### config.mk
export PLATFORM = ihp-sg13g2
export DESIGN_NAME = park_gate_arbiter
export DESIGN_NICKNAME = d
export VERILOG_FILES = /design/src/rtl/park_gate_arbiter.sv
export SDC_FILE = /design/constraint.sdc
export NUM_CORES = 1
export LEC_CHECK = 0
export ABC_AREA = 1
export BUFFER_PORTS_ARGS = -buffer_cell sg13g2_buf_2
export CELL_PAD_IN_SITES_DETAIL_PLACEMENT = 1
export CELL_PAD_IN_SITES_GLOBAL_PLACEMENT = 2
export CORE_MARGIN = 20
export CORE_UTILIZATION = 38
export DETAILED_ROUTE_END_ITERATION = 6
export GPL_TIMING_DRIVEN = 0
export PLACE_DENSITY_LB_ADDON = 0.1
export SLEW_MARGIN = 20
export SYNTH_ARGS = -nofsm -noshare
export SYNTH_HDL_FRONTEND = slang
export SYNTH_SLANG_ARGS = --single-unit
### constraint.sdc
create_clock -name clk -period 3.31 [get_ports clk]
set_input_delay 0.662 -clock clk [delete_from_list [all_inputs] [get_ports clk]]
set_output_delay 0.662 -clock clk [all_outputs]
set_load 0.05 [all_outputs]
### src/rtl/park_gate_arbiter.sv
// -----------------------------------------------------------------------------
// park_gate_arbiter
//   Shares the time-of-day and the parking slot table between the entry and
//   exit gates. Simultaneous gate requests are served round-robin. An entry
//   allocates the lowest free slot and timestamps it. An exit frees the slot
//   and reports the parked duration in minutes, wrapping across midnight.
//
// Ports
//   clk, reset              clock, asynchronous active-high reset
//   hour, minute            current time of day (0..23 / 0..59)
//   entry_req               entry request level, held until grant/reject
//   exit_req, exit_slot     exit request level and the slot being vacated
//   entry_grant/_reject     1-cycle result pulses for the entry gate
//   entry_slot              slot of the last entry grant
//   exit_grant/_reject      1-cycle result pulses for the exit gate
//   duration                parked minutes of the last exit grant
//   occupied, count, full   slot occupancy bitmap, occupied count, lot full
// -----------------------------------------------------------------------------
module park_gate_arbiter #(
  parameter int NUM_SLOTS = 4,
  parameter int SLOT_W    = 2
) (
  input  logic                 clk,
  input  logic                 reset,
  input  logic [5:0]           hour,
  input  logic [5:0]           minute,
  input  logic                 entry_req,
  input  logic                 exit_req,
  input  logic [SLOT_W-1:0]    exit_slot,
  output logic                 entry_grant,
  output logic                 entry_reject,
  output logic [SLOT_W-1:0]    entry_slot,
  output logic                 exit_grant,
  output logic                 exit_reject,
  output logic [10:0]          duration,
  output logic [NUM_SLOTS-1:0] occupied,
  output logic [SLOT_W:0]      count,
  output logic                 full
);

  localparam logic [10:0] MIN_PER_DAY = 11'd1440;

  typedef enum logic [1:0] {
    IDLE    = 2'd0,
    ENTRY   = 2'd1,
    EXIT    = 2'd2,
    RELEASE = 2'd3
  } state_e;

  state_e                state_q, state_d;
  logic                  prio_exit_q, prio_exit_d;     // 1: exit wins the next tie
  logic                  served_exit_q, served_exit_d; // gate being released
  logic [NUM_SLOTS-1:0]  occupied_q, occupied_d;
  logic [SLOT_W:0]       count_q, count_d;
  logic [10:0]           stamp_q [NUM_SLOTS];
  logic [10:0]           stamp_d [NUM_SLOTS];
  logic [SLOT_W-1:0]     entry_slot_q, entry_slot_d;
  logic [10:0]           duration_q, duration_d;
  logic                  entry_grant_q, entry_grant_d;
  logic                  entry_reject_q, entry_reject_d;
  logic                  exit_grant_q, exit_grant_d;
  logic                  exit_reject_q, exit_reject_d;

  logic [10:0]           now;
  logic [10:0]           stamp_sel;
  logic [SLOT_W-1:0]     free_idx;
  logic                  lot_full;

  assign now       = {5'd0, hour} * 11'd60 + {5'd0, minute};
  assign stamp_sel = stamp_q[exit_slot];
  assign lot_full  = (count_q == (SLOT_W+1)'(NUM_SLOTS));

  // Lowest-index free slot. Scanning downward lets the lowest index win.
  always_comb begin
    free_idx = '0;
    for (int i = NUM_SLOTS - 1; i >= 0; i--) begin
      if (!occupied_q[i]) free_idx = SLOT_W'(i);
    end
  end

  always_comb begin
    // NOTE: every signal gets a default before the case; a path that skips an
    // assignment would otherwise infer a latch.
    state_d        = state_q;
    prio_exit_d    = prio_exit_q;
    served_exit_d  = served_exit_q;
    occupied_d     = occupied_q;
    count_d        = count_q;
    stamp_d        = stamp_q;
    entry_slot_d   = entry_slot_q;
    duration_d     = duration_q;
    entry_grant_d  = 1'b0;
    entry_reject_d = 1'b0;
    exit_grant_d   = 1'b0;
    exit_reject_d  = 1'b0;

    case (state_q)
      IDLE: begin
        if (entry_req && (!exit_req || !prio_exit_q)) begin
          state_d       = ENTRY;
          served_exit_d = 1'b0;
          prio_exit_d   = 1'b1;
          if (lot_full) begin
            entry_reject_d = 1'b1;
          end else begin
            entry_grant_d        = 1'b1;
            entry_slot_d         = free_idx;
            occupied_d[free_idx] = 1'b1;
            stamp_d[free_idx]    = now;
            count_d              = count_q + 1'b1;
          end
        end else if (exit_req) begin
          state_d       = EXIT;
          served_exit_d = 1'b1;
          prio_exit_d   = 1'b0;
          if (occupied_q[exit_slot]) begin
            exit_grant_d          = 1'b1;
            occupied_d[exit_slot] = 1'b0;
            count_d               = count_q - 1'b1;
            // The 11-bit difference wraps mod 2048; adding 1440 recovers the
            // midnight-crossing duration since the true result is < 1440.
            duration_d = (now >= stamp_sel) ? (now - stamp_sel)
                                            : (now - stamp_sel + MIN_PER_DAY);
          end else begin
            exit_reject_d = 1'b1;
          end
        end
      end
      ENTRY, EXIT: state_d = RELEASE;
      RELEASE: begin
        // Wait for the served gate to drop; the other gate stays pending.
        if (served_exit_q ? !exit_req : !entry_req) state_d = IDLE;
      end
      default: state_d = IDLE;
    endcase
  end

  // NOTE: the timestamp table is reset together with the control state so a
  // reset mid-operation leaves no stale entry behind.
  always_ff @(posedge clk or posedge reset) begin
    if (reset) begin
      state_q        <= IDLE;
      prio_exit_q    <= 1'b0;
      served_exit_q  <= 1'b0;
      occupied_q     <= '0;
      count_q        <= '0;
      for (int i = 0; i < NUM_SLOTS; i++) stamp_q[i] <= '0;
      entry_slot_q   <= '0;
      duration_q     <= '0;
      entry_grant_q  <= 1'b0;
      entry_reject_q <= 1'b0;
      exit_grant_q   <= 1'b0;
      exit_reject_q  <= 1'b0;
    end else begin
      // NOTE: non-blocking assignments so every flop samples pre-edge values.
      state_q        <= state_d;
      prio_exit_q    <= prio_exit_d;
      served_exit_q  <= served_exit_d;
      occupied_q     <= occupied_d;
      count_q        <= count_d;
      stamp_q        <= stamp_d;
      entry_slot_q   <= entry_slot_d;
      duration_q     <= duration_d;
      entry_grant_q  <= entry_grant_d;
      entry_reject_q <= entry_reject_d;
      exit_grant_q   <= exit_grant_d;
      exit_reject_q  <= exit_reject_d;
    end
  end

  assign entry_grant  = entry_grant_q;
  assign entry_reject = entry_reject_q;
  assign entry_slot   = entry_slot_q;
  assign exit_grant   = exit_grant_q;
  assign exit_reject  = exit_reject_q;
  assign duration     = duration_q;
  assign occupied     = occupied_q;
  assign count        = count_q;
  assign full         = lot_full;

endmodule
# [After elaboration in Yosys (flattened, before gate mapping)]
# Cells that the tools add are included.
[classes] n_addsub=5 mul=1 div_mod_pow=0 n_lt_le_gt_ge=8 eq_ne=7 shifts=0 muxes=48 n_bitwise=7 reduce_logical=17
[ops] op="$bwmux W44" count=1
[ops] op="$mux W11" count=4
[ops] op="$bmux W11 S2" count=1
[ops] op="$demux W11 S2" count=1
[ops] op="$mux W1" count=22
[ops] op="$mux W4" count=4
[ops] op="$mux W2" count=7
[ops] op="$mux W3" count=4
[ops] op="$add A11 B11 Y11 const B" count=1
[ops] op="$add A11 B6 Y11" count=1
[ops] op="$ge A11 B11 Y1" count=1
[ops] op="$sub A11 B11 Y11" count=1
[ops] op="$mul A6 B4 Y9 const B" count=1
[ops] op="$reduce_and A4 Y1" count=2
[ops] op="$ge A3 B3 Y1 const B" count=2
[ops] op="$lt A2 B3 Y1 const B" count=2
[ops] op="$not A2 Y3" count=2
[ops] op="$pmux W2 S3" count=1
[ops] op="$and A4 B4 Y4" count=1
[ops] op="$demux W1 S2" count=2
[ops] op="$eq A2 B2 Y1 const B" count=2
[ops] op="$ge A2 B1 Y1 const B" count=2
[ops] op="$logic_and A1 B1 Y1" count=4
[ops] op="$ne A2 B2 Y1 const B" count=2
[ops] op="17 further kinds" count=22
[word_totals] regBits=72 latch_bits=0 ram_bits=0 romBits=0 output_inout_bits=25 n_memories=0

# [Longest topological paths before layout]
# Gate-level depths: netlist (run 1).
[depth] word_depth=11 mapped_depth=30 mapped_depth_nobuf=30

# [Worst setup path before layout (run 1)]
# No wires, ideal clock.
[synth_path] path_type="input-to-reg" from="input exit_slot[1]" to="register duration_q[6], in the netlist duration[6]" setup_ns=0.118 arrival_ns=2.433 required_time_ns=3.192 path_slack_ns=0.759 cell_stages=27 cell_sequence="buf_2 -> inv_1 -> nor2_1 -> buf_4 -> inv_1 -> o21ai_1 -> nor2_1 -> xnor2_1 -> nand2_1 -> nand2_1 -> nand2_1 -> nand2_1 -> nand2_1 -> nand2_1 -> nand2_2 -> nand2_2 -> a21oi_2 -> o21ai_1 -> nand2_2 -> nand2_2 -> nand2_2 -> nand3_1 -> nand2_2 -> nand2_2 -> nand2_1 -> nand3_1 -> nand2_2"
[synth_between] elab_chain_cells=7 elab_cells_between_ends=11 cone_classes="2 x add/sub; 1 x order compare; 6 x mux; 1 x bitwise; 1 x reduce/logical"
[synth_rtl] item="start, declared" line_no="29" text="input logic [SLOT_W-1:0] exit_slot,"
[synth_rtl] item="$not A2 Y3 (not written as such)" line_no="70" text="assign stamp_sel = stamp_q[exit_slot];"
[synth_rtl] item="$bmux W11 S2" line_no="70"
[synth_rtl] item="$mux W11 (not written as such) (2 in a row)" line_no="70"
[synth_rtl] item="$sub A11 B11 Y11" line_no="122, 123"
[synth_rtl] item="$add A11 B11 Y11" line_no="123" text=": (now - stamp_sel + MIN_PER_DAY);"
[synth_rtl] item="$mux W11" line_no="122" text="duration_d = (now >= stamp_sel) ? (now - stamp_sel)"
[synth_rtl] item="end signal, assigned" line_no="163" text="duration_q <= duration_d;"
[synth_rtl] item="end, declared" line_no="58" text="logic [10:0] duration_q, duration_d;"
# Several ways; a longest one is shown, not always the timed one. The select of a mux whose other input is x is not followed.
# A chain may end at the register's enable or synchronous reset.

# [Worst setup path in the final report (run 1)]
[layout_path] from="input exit_slot[1]" to="register duration_q[9], in the netlist duration[9]"
# Same word-level chain as after synthesis.

==> results of run 1 <==
metrics by stage:
| step | hold slack (ps) | instance area, um2 | worst slack, ps |
|---|---|---|---|
| 3_5_place_dp | 283 | 8340 | -19.9 |
| 2_1_floorplan | 267 | 7820 | 759 |
| 4_1_cts | 293 | 9130 | 287 |
| 3_3_place_gp | 279 | 8150 | 267 |
| 5_1_grt | 310 | 9130 | 121 |
| 6_report | 292 | 9130 | 409 |
final cells by class:
| cell class | instances | area share |
|---|---|---|
| Inverter | 60 | 0.0377 |
| Clock inverter | 8 | 0.00477 |
| Multi-Input combinational cell | 408 | 0.414 |
| Clock buffer | 17 | 0.0820 |
| Sequential cell | 72 | 0.386 |
| Timing Repair Buffer | 62 | 0.0566 |
| Buffer | 17 | 0.0183 |
flip-flops by register name, summed over array words and instances (netlist names):
name           count
prio_exit_q        1
exit_grant         1
entry_reject       1
duration          11
stamp_q           44
entry_slot         2
count              3
served_exit_q      1
entry_grant        1
state_q            2
occupied           4
exit_reject        1
report_power, final:
part / switching (mW) / internal, mW
Sequential: 0.124 / 1.66
Combinational: 0.776 / 0.454
Clock: 0.307 / 0.729
worst max-delay path: stages:
cell and delay, ps:
sg13g2_buf_2 100, sg13g2_inv_1 60, sg13g2_nor2_1 110, sg13g2_buf_4 130
sg13g2_buf_2 150, sg13g2_inv_1 110, sg13g2_o21ai_1 100, sg13g2_nor2_1 70
sg13g2_xnor2_1 120, sg13g2_nand2_1 60, sg13g2_nand2_1 100, sg13g2_nand2_1 60
sg13g2_nand2_1 80, sg13g2_nand2_1 50, sg13g2_nand2_1 140, sg13g2_nand2_2 60
sg13g2_nand2_2 70, sg13g2_a21oi_2 90, sg13g2_o21ai_1 120, sg13g2_nand2_2 60
sg13g2_nand2_2 50, sg13g2_nand2_2 40, sg13g2_nand3_1 120, sg13g2_nand2_2 120
sg13g2_nand2_1 70, sg13g2_nand2b_1 50, sg13g2_nand3_1 90, sg13g2_nand2_2 50
cell usage after synthesis:
master | number | area share
sg13g2_a21o_1 | 2 | 0.0032
sg13g2_a21oi_1 | 52 | 0.060
sg13g2_a21oi_2 | 4 | 0.0074
sg13g2_a221oi_1 | 2 | 0.0037
sg13g2_a22oi_1 | 16 | 0.022
sg13g2_and2_1 | 3 | 0.0035
sg13g2_and3_1 | 1 | 0.0016
sg13g2_buf_1 | 10 | 0.0093
sg13g2_buf_2 | 3 | 0.0035
sg13g2_buf_4 | 3 | 0.0056
sg13g2_buf_8 | 1 | 0.0030
sg13g2_dfrbpq_1 | 72 | 0.45
sg13g2_inv_1 | 54 | 0.038
sg13g2_inv_2 | 4 | 0.0037
sg13g2_inv_4 | 2 | 0.0028
sg13g2_mux2_1 | 11 | 0.026
sg13g2_nand2_1 | 109 | 0.10
sg13g2_nand2_2 | 24 | 0.033
sg13g2_nand2b_1 | 11 | 0.013
sg13g2_nand2b_2 | 2 | 0.0037
sg13g2_nand3_1 | 35 | 0.041
sg13g2_nand3b_1 | 3 | 0.0049
sg13g2_nor2_1 | 66 | 0.061
sg13g2_nor2b_1 | 10 | 0.012
sg13g2_nor2b_2 | 1 | 0.0016
sg13g2_nor4_1 | 1 | 0.0014
sg13g2_o21ai_1 | 24 | 0.028
sg13g2_or2_1 | 2 | 0.0023
sg13g2_xnor2_1 | 21 | 0.039
sg13g2_xor2_1 | 8 | 0.015
path summary, 6_finish.rpt:
| check | start | endpoint | depth (start not counted) |
|---|---|---|---|
| worst max-delay path | exit_slot[1] | duration[9] | 28 |
| worst min-delay path | entry_slot[1] | entry_slot[1] | 2 |
| worst max register to register | prio_exit_q | stamp_q[2] | 13 |
| worst min register to register | entry_slot[1] | entry_slot[1] | 2 |
| max in group asynchronous | reset | stamp_q[36] | 5 |
| min in group asynchronous | reset | stamp_q[23] | 3 |
kinds of logic (layout without fill, tap and decap cells):
family	after synthesis	count (layout)
buffers and inverters	77	164
XOR/XNOR	29	29
multiplexers	11	11
AO/OA/AOI/OAI	100	100
AND/OR/NAND/NOR	268	268
flip-flops	72	72
layer usage:
metal / wire (um) / track usage / vias to the layer above
Metal1: - / - / 2020
Metal5: 0 / 0 / -
Metal2: 8620 / 0.164 / 1742
Metal4: 59 / 0 / 0
Metal3: 7650 / 0.115 / 13
what timing repair did:
action                     4_1_cts  5_1_grt
setup buffers                    0        0
hold endpoints to repair         0        0
gates resized for setup          0        1
setup endpoints to repair        0        3
==> report_table.html, run 1 <==
<table>
<tr><th>Metric</th><th>Value</th></tr>
<tr><th colspan="2">Synthesis</th></tr>
<tr><td>Simple-Gate Fraction of Synth Area</td><td>0.280</td></tr>
<tr><td>Synthesized area divided by synthesized cell count</td><td>roughly 14 um2</td></tr>
<tr><td>Post-Synthesis Net Count</td><td>between 500 and 600</td></tr>
<tr><td>Fraction of synthesized area in multiplexers</td><td>0.0255</td></tr>
<tr><td>Xor-xnor portion of the synthesized cell area</td><td>0.0538</td></tr>
<tr><td>Sequential-to-total area share from yosys stat</td><td>0.451</td></tr>
<tr><td>Post-synthesis instance total</td><td>approximately 560</td></tr>
<tr><td>Post-Syn Area</td><td>just under 8000 um2</td></tr>
<tr><td>Synthesized flop and latch total</td><td>72</td></tr>
<tr><td>Yosys warns</td><td>1</td></tr>
<tr><td>Complex-gate fraction of the synthesized area</td><td>0.125</td></tr>
<tr><td>Library cells used by synthesis</td><td>30</td></tr>
<tr><td>Dominant combinational cell family by area after synthesis</td><td>simple AND/OR/NAND/NOR gates</td></tr>
<tr><th colspan="2">Routing</th></tr>
<tr><td>Detailed Route Iter0 Violations</td><td>140</td></tr>
<tr><td>Number of vias in the routed layout</td><td>3775</td></tr>
<tr><td>DRC violations left</td><td>0</td></tr>
<tr><td>Routed wire length</td><td>~16000 um</td></tr>
<tr><td>Remaining antenna violation count</td><td>0</td></tr>
<tr><td>Average detailed-routed wire length per instance</td><td>25.4 um</td></tr>
<tr><td>DR pass1 iterations</td><td>4</td></tr>
<tr><td>Post-detailed-route via-to-cell ratio</td><td>5.86</td></tr>
<tr><th colspan="2">Placed design</th></tr>
<tr><td>IO Port Bufs</td><td>36</td></tr>
<tr><td>Gpl congestion</td><td>approximately 0.49</td></tr>
<tr><td># placed instances</td><td>between 600 and 700</td></tr>
<tr><td>HPWL after detailed placement</td><td>approximately 13000 um</td></tr>
<tr><th colspan="2">Global routing</th></tr>
<tr><td>Maximum number of pins on one net before global-route repair</td><td>17</td></tr>
<tr><td>Global-route wire length before repair</td><td>approximately 27000 um</td></tr>
<tr><td>Gr usage total</td><td>0.0685</td></tr>
<tr><td>Via count of the first global-routing pass</td><td>~4200</td></tr>
<tr><td>Antenna violations before repair</td><td>0</td></tr>
<tr><td>Grt total ovfl</td><td>0</td></tr>
<tr><th colspan="2">Clock network</th></tr>
<tr><td>CTS buffer count</td><td>17</td></tr>
<tr><td>H-tree depth</td><td>4</td></tr>
<tr><td>Worst-path clk slew</td><td>roughly 30 ps</td></tr>
<tr><td>Clock network latency to the later pin of the worst-skew pair</td><td>290 ps</td></tr>
<tr><td>Maximum root-to-sink buffer count</td><td>2</td></tr>
<tr><td>Total clock sinks</td><td>just over 70</td></tr>
<tr><td>TritonCTS clock tree</td><td>done</td></tr>
<tr><td>Library cell used as clock root buffer</td><td>sg13g2_buf_8</td></tr>
<tr><td>Hold_buf cts</td><td>0</td></tr>
<tr><th colspan="2">Timing</th></tr>
<tr><td>Total negative slack</td><td>0 ps</td></tr>
<tr><td>Largest clock skew in the final design</td><td>around 5.4 ps</td></tr>
<tr><td>Achievable Freq</td><td>around 340 MHz</td></tr>
<tr><td>Setup-failing EPs final</td><td>0</td></tr>
<tr><td>Final period demand of the worst path</td><td>2900 ps</td></tr>
<tr><td>Hold Fails Final Rpt</td><td>0</td></tr>
<tr><td>Setup repair after global routing missed its margin</td><td>false</td></tr>
<tr><td>Worst relative slew slack</td><td>0.796</td></tr>
<tr><td>Portion of the clock cycle consumed by the worst path in the final layout</td><td>0.876</td></tr>
<tr><td>Pins over their fanout limit</td><td>1</td></tr>
<tr><td>Number of max-slew violations in the final report</td><td>0</td></tr>
<tr><td>Worst-Margin Slew</td><td>between 500 and 600 ps</td></tr>
<tr><th colspan="2">Final layout</th></tr>
<tr><td>Post-Layout Cell Count</td><td>approximately 640</td></tr>
<tr><td>Total Nets Final</td><td>about 660</td></tr>
<tr><td>Most common cell after layout, fill and taps aside</td><td>sg13g2_nand2_1</td></tr>
<tr><td>Sequential cell area</td><td>about 3500 um2</td></tr>
<tr><td>Top library cells by usage in the layout, fill and taps aside</td><td>109 x sg13g2_nand2_1, 72 x sg13g2_dfrbpq_1, 66 x sg13g2_nor2_1</td></tr>
<tr><td>Layout area overhead</td><td>16.7%</td></tr>
<tr><td>Share of cells above drive strength 1</td><td>0.152</td></tr>
<tr><td>Final core utilization</td><td>0.457</td></tr>
<tr><td>Area occupied by multi-input gates</td><td>between 3000 and 4000 um2</td></tr>
<tr><td>Filler instances</td><td>1429</td></tr>
<tr><td>Antenna diodes</td><td>0</td></tr>
<tr><th colspan="2">Setup path</th></tr>
<tr><td>Startpoint class of the critical path</td><td>primary input</td></tr>
<tr><td>Data arrival time of the critical path</td><td>3070 ps</td></tr>
<tr><td>Critical path type</td><td>primary input to flip-flop</td></tr>
<tr><td>Critical path capture point type</td><td>flip-flop</td></tr>
<tr><td>Internal reg-to-reg setup slack</td><td>approximately 1100 ps</td></tr>
<tr><td>Worst endpoint required time</td><td>3480 ps</td></tr>
<tr><td>Maximum fanout along the worst path</td><td>8</td></tr>
<tr><th colspan="2">Die</th></tr>
<tr><td>Total I/O pin count</td><td>43</td></tr>
<tr><td>Placement Rows</td><td>37</td></tr>
<tr><td>Effective utilization at floorplan</td><td>0.391</td></tr>
<tr><td>Die Y-Extent</td><td>between 150 and 200 um</td></tr>
<tr><td>Tapcells inserted</td><td>0</td></tr>
<tr><td>Die Span X</td><td>between 150 and 200 um</td></tr>
<tr><td>Standard cell core area</td><td>between 20000 and 25000 um2</td></tr>
<tr><td>Die Area</td><td>33700 um2</td></tr>
<tr><th colspan="2">Outcome</th></tr>
<tr><td>Violations in the final reports</td><td>fanout limit</td></tr>
<tr><td>Status</td><td>finished with violations</td></tr>
<tr><th colspan="2">Power</th></tr>
<tr><td>Overall power of the completed layout</td><td>4.05 mW</td></tr>
<tr><td>Max IR drop VDD</td><td>8.33 mV</td></tr>
<tr><td>Lkg Pwr</td><td>approximately 670 nW</td></tr>
<tr><td>Power per cell area</td><td>443 nW/um2</td></tr>
<tr><th colspan="2">Run</th></tr>
<tr><td>Max-cap check violation count</td><td>0</td></tr>
<tr><th colspan="2">Worst hold path</th></tr>
<tr><td>Type of the worst min-delay path</td><td>flip-flop to flip-flop</td></tr>
</table>
(Power assumes the default switching activity.)
==> inputs of run 2 (changes only) <==
- CORE_ASPECT_RATIO: not set -> 1.4
- GPL_TIMING_DRIVEN: 0 -> not set
- SKIP_LAST_GASP: not set -> 1
==> report_table.html, run 2 (synthesis results as in run 1) <==
<table>
<tr><th>Metric</th><th>Value</th></tr>
<tr><th colspan="2">Outcome</th></tr>
<tr><td>Status</td><td>finished with violations</td></tr>
<tr><td>Violations in the final reports</td><td>fanout limit</td></tr>
<tr><th colspan="2">Power</th></tr>
<tr><td>Sw Share</td><td>0.299</td></tr>
<tr><td>Combinational group share of total power</td><td>0.305</td></tr>
<tr><td>Total internal power</td><td>2.84 mW</td></tr>
<tr><td>Power per cell area</td><td>~450 nW/um2</td></tr>
<tr><td>Lkg Pwr</td><td>roughly 680 nW</td></tr>
<tr><td>Overall power of the completed layout</td><td>around 4 mW</td></tr>
<tr><td>Max IR drop VDD</td><td>about 5.4 mV</td></tr>
<tr><td>Sw Pwr</td><td>1.21 mW</td></tr>
<tr><td>Portion of total power attributed to sequential cells</td><td>0.441</td></tr>
<tr><td>Clock Power Share</td><td>0.255</td></tr>
<tr><th colspan="2">Die</th></tr>
<tr><td>Die Span X</td><td>between 150 and 200 um</td></tr>
<tr><td>Effective utilization at floorplan</td><td>0.389</td></tr>
<tr><td>Placement Rows</td><td>44</td></tr>
<tr><td>Total I/O pin count</td><td>43</td></tr>
<tr><td>Die Area</td><td>33800 um2</td></tr>
<tr><td>Die Y-Extent</td><td>about 210 um</td></tr>
<tr><td>Tapcells inserted</td><td>0</td></tr>
<tr><td>Standard cell core area</td><td>20100 um2</td></tr>
<tr><th colspan="2">Setup path</th></tr>
<tr><td>Maximum fanout along the worst path</td><td>8</td></tr>
<tr><td>Slowest Stage Delay on Critical Path</td><td>about 240 ps</td></tr>
<tr><td>Critical path, cell by cell</td><td>buf_2 &gt; inv_4 &gt; nand2_2 &gt; nand2_2 &gt; o21ai_1 &gt; xor2_1 &gt; nand2b_2 &gt; nand2_2 &gt; xnor2_1 &gt; xor2_1 &gt; nand2_2 &gt; nand2_2 &gt; a21oi_2 &gt; o21ai_1 &gt; nand2_2 &gt; nand2_2 &gt; nand2_2 &gt; nand3_1 &gt; nand2_2 &gt; nand2_1 &gt; nand2b_1 &gt; a22oi_1</td></tr>
<tr><td>Top cell by count, worst path</td><td>sg13g2_nand2_2</td></tr>
<tr><td>Critical path capture point type</td><td>flip-flop</td></tr>
<tr><td>Critical path type</td><td>primary input to flip-flop</td></tr>
<tr><td>Critical path origin</td><td>hour[2]</td></tr>
<tr><td>Worst endpoint required time</td><td>between 3000 and 4000 ps</td></tr>
<tr><td>Slowest stage cell on the critical path</td><td>sg13g2_o21ai_1</td></tr>
<tr><td>Startpoint class of the critical path</td><td>primary input</td></tr>
<tr><td>Critical path destination</td><td>duration[8]</td></tr>
<tr><td>Worst r2r path cells</td><td>24</td></tr>
<tr><td>Worst r2r src</td><td>stamp_q[0]</td></tr>
<tr><td>Worst reg2reg path endpoint</td><td>duration[6]</td></tr>
<tr><td>Internal reg-to-reg setup slack</td><td>between 1000 and 1500 ps</td></tr>
<tr><td>Data arrival time of the critical path</td><td>roughly 2900 ps</td></tr>
<tr><th colspan="2">Timing</th></tr>
<tr><td>Total negative slack</td><td>0 ps</td></tr>
<tr><td>Final period demand of the worst path</td><td>2700 ps</td></tr>
<tr><td>Hold Fails Final Rpt</td><td>0</td></tr>
<tr><td>Number of max-slew violations in the final report</td><td>0</td></tr>
<tr><td>Setup-failing EPs final</td><td>0</td></tr>
<tr><td>Pins over their fanout limit</td><td>1</td></tr>
<tr><td>Achievable Freq</td><td>~370 MHz</td></tr>
<tr><td>Worst-Margin Slew</td><td>approximately 540 ps</td></tr>
<tr><td>Worst relative slew slack</td><td>0.784</td></tr>
<tr><td>Setup repair after global routing missed its margin</td><td>false</td></tr>
<tr><td>Portion of the clock cycle consumed by the worst path in the final layout</td><td>0.814</td></tr>
<tr><td>Largest clock skew in the final design</td><td>7.44 ps</td></tr>
<tr><th colspan="2">Clock network</th></tr>
<tr><td>Worst-path clk slew</td><td>about 30 ps</td></tr>
<tr><td>Clock network latency to the later pin of the worst-skew pair</td><td>approximately 300 ps</td></tr>
<tr><td>CTS buffer count</td><td>17</td></tr>
<tr><td>Maximum root-to-sink buffer count</td><td>2</td></tr>
<tr><td>Hold_buf cts</td><td>0</td></tr>
<tr><td>H-tree depth</td><td>4</td></tr>
<tr><td>TritonCTS clock tree</td><td>done</td></tr>
<tr><td>Total clock sinks</td><td>a little over 70</td></tr>
<tr><td>Number of setup buffers added after CTS</td><td>0</td></tr>
<tr><td>Library cell used as clock root buffer</td><td>sg13g2_buf_8</td></tr>
<tr><td>Total of cells resized after clock tree synthesis</td><td>0</td></tr>
<tr><th colspan="2">Run</th></tr>
<tr><td>Max-cap check violation count</td><td>0</td></tr>
<tr><th colspan="2">Placed design</th></tr>
<tr><td>Post-place instance area</td><td>8280 um2</td></tr>
<tr><td>Gpl congestion</td><td>approximately 0.5</td></tr>
<tr><td>IO Port Bufs</td><td>42</td></tr>
<tr><td>HPWL after detailed placement</td><td>between 10000 and 15000 um</td></tr>
<tr><th colspan="2">Global routing</th></tr>
<tr><td>Global-route wire length before repair</td><td>around 25000 um</td></tr>
<tr><td>Antenna violations before repair</td><td>0</td></tr>
<tr><td>Gr usage total</td><td>0.0645</td></tr>
<tr><td>Via count of the first global-routing pass</td><td>roughly 4000</td></tr>
<tr><td>Maximum number of pins on one net before global-route repair</td><td>17</td></tr>
<tr><td>Grt total ovfl</td><td>0</td></tr>
<tr><th colspan="2">Routing</th></tr>
<tr><td>Routed wire length</td><td>~16000 um</td></tr>
<tr><td>Remaining antenna violation count</td><td>0</td></tr>
<tr><td>DRC violations left</td><td>0</td></tr>
<tr><td>Post-detailed-route via-to-cell ratio</td><td>5.78</td></tr>
<tr><td>Number of vias in the routed layout</td><td>about 3700</td></tr>
<tr><td>DR pass1 iterations</td><td>4</td></tr>
<tr><td>Detailed Route Iter0 Violations</td><td>between 100 and 150</td></tr>
<tr><td>Average detailed-routed wire length per instance</td><td>roughly 25 um</td></tr>
<tr><th colspan="2">Final layout</th></tr>
<tr><td>Total Nets Final</td><td>around 650</td></tr>
<tr><td>Antenna diodes</td><td>0</td></tr>
<tr><td>Register with the most flip-flops</td><td>stamp_q</td></tr>
<tr><td>Area of all placed cells without fillers</td><td>between 9000 and 10000 um2</td></tr>
<tr><td>Layout area overhead</td><td>16.0%</td></tr>
<tr><td>Top library cells by usage in the layout, fill and taps aside</td><td>109 x sg13g2_nand2_1, 72 x sg13g2_dfrbpq_1, 66 x sg13g2_nor2_1</td></tr>
<tr><td>Most common cell after layout, fill and taps aside</td><td>sg13g2_nand2_1</td></tr>
<tr><td>Share of cells above drive strength 1</td><td>0.156</td></tr>
<tr><td>Number of flip-flops in the largest register</td><td>44</td></tr>
<tr><th colspan="2">Worst hold path</th></tr>
<tr><td>Type of the worst min-delay path</td><td>flip-flop to flip-flop</td></tr>
</table>
==> run 2: worst min path at each step <==
stage | start | end | slack (ps) | cells past startpoint
after floorplan | stamp_q[36] | stamp_q[36] | 270 | 2
after global routing | stamp_q[34] | stamp_q[34] | 300 | 2
after detailed placement | entry_slot[1] | entry_slot[1] | 280 | 2
after CTS | entry_slot[1] | entry_slot[1] | 290 | 2
after global placement | stamp_q[36] | stamp_q[36] | 280 | 2
final | entry_slot[1] | entry_slot[1] | 290 | 2
==> run 2: worst max-delay path: cells and delay by family <==
family          cells  cell delay (ps)
compound gates      4              560
buf+inv             2              130
simple gates       13              860
xor+xnor            3              650
==> run 2: power by group through the flow <==
stage / clock network [mW] / registers, mW / logic [mW]
floorplan: 0 / 1.94 / 0.775
global placement: 0 / 1.79 / 1.22
detailed placement: 0 / 1.80 / 1.25
CTS: 1.05 / 1.79 / 1.25
global route: 1.08 / 1.81 / 1.37
finish: 1.03 / 1.79 / 1.24
==> run 2: cell type report <==
cell class	instances	area (um2)
timing repair buffer	75	628
clock inverter	8	43.5
multi-input combinational	408	3780
inverter	60	345
clock buffer	17	749
fill	1444	11000
sequential	72	3530
==> run 2: metal layers <==
metal / track usage / vias up / wire length (um)
Metal1: - / 2016 / -
Metal2: 0.177 / 1663 / 9490
Metal3: 0.0911 / 18 / 6110
Metal4: 0 / 0 / 84
Metal5: 0 / - / 0
==> run 2: metrics by stage <==
| stage | utilization | hold slack (ps) | worst slack (ps) | cells |
|---|---|---|---|---|
| 2_1_floorplan | - | 267 | 759 | 557 |
| 3_3_place_gp | 0.412 | 279 | 363 | 615 |
| 3_5_place_dp | 0.412 | 282 | 262 | 615 |
| 4_1_cts | 0.451 | 290 | 575 | 640 |
| 5_1_grt | 0.451 | 303 | 324 | 640 |
| 6_report | 0.451 | 286 | 614 | 640 |
==> inputs of run 3 (changes only) <==
- CORE_UTILIZATION: 38 -> 35
- clock period: 3.31 -> 2.2 ns (I/O delays scaled with it)
==> report_table.html, run 3 (synthesis results as in run 1) <==
<table>
<tr><th>Metric</th><th>Value</th></tr>
<tr><th colspan="2">Outcome</th></tr>
<tr><td>Status</td><td>finished with violations</td></tr>
<tr><td>Violations in the final reports</td><td>fanout limit, setup timing</td></tr>
<tr><th colspan="2">Global routing</th></tr>
<tr><td>Grt total ovfl</td><td>0</td></tr>
<tr><td>Via count of the first global-routing pass</td><td>around 4400</td></tr>
<tr><td>Global-route wire length before repair</td><td>between 20000 and 30000 um</td></tr>
<tr><td>Antenna violations before repair</td><td>0</td></tr>
<tr><td>Maximum number of pins on one net before global-route repair</td><td>17</td></tr>
<tr><td>Gr usage total</td><td>0.0658</td></tr>
<tr><th colspan="2">Placed design</th></tr>
<tr><td>HPWL after detailed placement</td><td>about 14000 um</td></tr>
<tr><td># placed instances</td><td>between 700 and 800</td></tr>
<tr><td>IO Port Bufs</td><td>between 40 and 50</td></tr>
<tr><td>Gpl congestion</td><td>approximately 0.52</td></tr>
<tr><th colspan="2">Setup path</th></tr>
<tr><td>Critical path type</td><td>primary input to flip-flop</td></tr>
<tr><td>Startpoint class of the critical path</td><td>primary input</td></tr>
<tr><td>Data arrival time of the critical path</td><td>2460 ps</td></tr>
<tr><td>Critical path capture point type</td><td>flip-flop</td></tr>
<tr><td>Maximum fanout along the worst path</td><td>8</td></tr>
<tr><td>Worst endpoint required time</td><td>2380 ps</td></tr>
<tr><th colspan="2">Die</th></tr>
<tr><td>Tapcells inserted</td><td>0</td></tr>
<tr><td>Total I/O pin count</td><td>43</td></tr>
<tr><td>Die Y-Extent</td><td>around 220 um</td></tr>
<tr><td>Effective utilization at floorplan</td><td>0.358</td></tr>
<tr><td>Placement Rows</td><td>46</td></tr>
<tr><td>Die Area</td><td>around 36000 um2</td></tr>
<tr><td>Standard cell core area</td><td>roughly 22000 um2</td></tr>
<tr><td>Die Span X</td><td>~170 um</td></tr>
<tr><th colspan="2">Clock network</th></tr>
<tr><td>CTS buffer count</td><td>17</td></tr>
<tr><td>Maximum root-to-sink buffer count</td><td>2</td></tr>
<tr><td>H-tree depth</td><td>4</td></tr>
<tr><td>TritonCTS clock tree</td><td>done</td></tr>
<tr><td>Worst-path clk slew</td><td>30 ps</td></tr>
<tr><td>Library cell used as clock root buffer</td><td>sg13g2_buf_8</td></tr>
<tr><td>Hold_buf cts</td><td>0</td></tr>
<tr><td>Total clock sinks</td><td>~70</td></tr>
<tr><td>Clock network latency to the later pin of the worst-skew pair</td><td>290 ps</td></tr>
<tr><th colspan="2">Final layout</th></tr>
<tr><td>Post-Layout Cell Count</td><td>roughly 760</td></tr>
<tr><td>Final core utilization</td><td>0.468</td></tr>
<tr><td>Top library cells by usage in the layout, fill and taps aside</td><td>140 x sg13g2_buf_1, 84 x sg13g2_nand2_1, 72 x sg13g2_dfrbpq_1</td></tr>
<tr><td>Share of cells above drive strength 1</td><td>0.196</td></tr>
<tr><td>Register with the most flip-flops</td><td>stamp_q</td></tr>
<tr><td>Number of flip-flops in the largest register</td><td>44</td></tr>
<tr><td>Area occupied by multi-input gates</td><td>3920 um2</td></tr>
<tr><td>Antenna diodes</td><td>0</td></tr>
<tr><td>Total Nets Final</td><td>774</td></tr>
<tr><td>Layout area overhead</td><td>30.9%</td></tr>
<tr><td>Filler instances</td><td>around 1600</td></tr>
<tr><td>Most common cell after layout, fill and taps aside</td><td>sg13g2_buf_1</td></tr>
<tr><td>Sequential cell area</td><td>~3500 um2</td></tr>
<tr><th colspan="2">Routing</th></tr>
<tr><td>Remaining antenna violation count</td><td>0</td></tr>
<tr><td>DRC violations left</td><td>0</td></tr>
<tr><td>Average detailed-routed wire length per instance</td><td>approximately 22 um</td></tr>
<tr><td>Post-detailed-route via-to-cell ratio</td><td>approximately 5.3</td></tr>
<tr><td>DR pass1 iterations</td><td>4</td></tr>
<tr><td>Detailed Route Iter0 Violations</td><td>133</td></tr>
<tr><td>Number of vias in the routed layout</td><td>around 4100</td></tr>
<tr><td>Routed wire length</td><td>~17000 um</td></tr>
<tr><th colspan="2">Timing</th></tr>
<tr><td>Hold_ws</td><td>a little under 300 ps</td></tr>
<tr><td>Portion of the clock cycle consumed by the worst path in the final layout</td><td>1.04</td></tr>
<tr><td>Setup-failing EPs final</td><td>6</td></tr>
<tr><td>Final period demand of the worst path</td><td>roughly 2300 ps</td></tr>
<tr><td>Pins over their fanout limit</td><td>1</td></tr>
<tr><td>Achievable Freq</td><td>438 MHz</td></tr>
<tr><td>Number of max-slew violations in the final report</td><td>0</td></tr>
<tr><td>Largest clock skew in the final design</td><td>5.14 ps</td></tr>
<tr><td>Setup repair after global routing missed its margin</td><td>true</td></tr>
<tr><td>Worst relative slew slack</td><td>0.897</td></tr>
<tr><td>Total negative slack</td><td>-445 ps</td></tr>
<tr><td>Final worst slack</td><td>-84.4 ps</td></tr>
<tr><td>Hold Fails Final Rpt</td><td>0</td></tr>
<tr><td>Worst-Margin Slew</td><td>around 260 ps</td></tr>
<tr><th colspan="2">Power</th></tr>
<tr><td>Sw Pwr</td><td>between 1.5 and 2 mW</td></tr>
<tr><td>Sw Share</td><td>0.302</td></tr>
<tr><td>Portion of total power attributed to sequential cells</td><td>0.416</td></tr>
<tr><td>Power per cell area</td><td>between 600 and 700 nW/um2</td></tr>
<tr><td>Max IR drop VDD</td><td>about 11 mV</td></tr>
<tr><td>Clock Power Share</td><td>0.240</td></tr>
<tr><td>Lkg Pwr</td><td>a little over 700 nW</td></tr>
<tr><td>Combinational group share of total power</td><td>0.344</td></tr>
<tr><td>Total internal power</td><td>about 4.5 mW</td></tr>
<tr><th colspan="2">Run</th></tr>
<tr><td>Max-cap check violation count</td><td>0</td></tr>
<tr><th colspan="2">Worst hold path</th></tr>
<tr><td>Type of the worst min-delay path</td><td>flip-flop to flip-flop</td></tr>
</table>
## run 3: cell types whose count changed in the layout (fill, tap and decap cells not counted), sizes merged
cell  change
buf     +122
## run 3: final timing paths
kind	slack, ps	endpoint	depth (start not counted)	from
max reg2reg	190	duration[10]	23	stamp_q[11]
max in group asynchronous	1120	stamp_q[33]	5	reset
max	-80	duration[6]	21	hour[1]
min reg2reg	290	stamp_q[35]	2	stamp_q[35]
min in group asynchronous	440	stamp_q[32]	2	reset
min	290	stamp_q[35]	2	stamp_q[35]
## run 3: worst max-delay path, cell delays in order
cell	delay (ps)
sg13g2_buf_16	60
sg13g2_nand2_2	60
sg13g2_nand3_1	180
sg13g2_nand3_1	130
sg13g2_nand3_1	130
sg13g2_nand2_2	70
sg13g2_buf_1	80
sg13g2_nor2_2	40
sg13g2_a21oi_2	90
sg13g2_nand3_1	150
sg13g2_a21oi_2	130
sg13g2_buf_1	90
sg13g2_nand3_1	80
sg13g2_xor2_1	150
sg13g2_nand2b_1	80
sg13g2_nand3_1	130
sg13g2_nand2_2	120
sg13g2_nand2_2	80
sg13g2_nand2_2	30
sg13g2_nand3_1	80
sg13g2_nand2_2	40
## run 3: per-stage QoR
stage                     setup slack, ps  power [mW]  area [um2]
final                               -84.4        6.46       10200
after CTS                           -24.0        6.51       10200
after global placement               -356        4.75        9100
after global routing                 -300        6.86       10200
after detailed placement             -454        4.83        9100
after floorplan                      -112        4.09        7840
## run 3: area by class of cell
type | instances | share of cell area
Multi-Input combinational cell | 408 | 0.382
Inverter | 60 | 0.0360
Sequential cell | 72 | 0.344
Clock inverter | 8 | 0.00425
Clock buffer | 17 | 0.0732
Timing Repair Buffer | 197 | 0.160
## run 3: per-layer routing
metal / wire length [um] / global-route usage
Metal2: 10600 / 0.187
Metal5: 1 / 0
Metal3: 6290 / 0.0880
Metal4: 101 / 0
## run 3: power by group through the flow
stage	logic [mW]	clock network (mW)	registers, mW
4_1_cts	2.24	1.57	2.69
3_5_place_dp	2.13	0	2.70
3_3_place_gp	2.06	0	2.69
6_report	2.22	1.55	2.69
2_1_floorplan	1.17	0	2.93
5_1_grt	2.49	1.63	2.74
## run 3: timing repair
action | in CTS | in global routing
endpoints found under the setup margin | 6 | 10
setup buffers | 17 | 3
pin swaps | 32 | 19
hold endpoints to repair | 0 | 0
gates resized for setup | 38 | 8
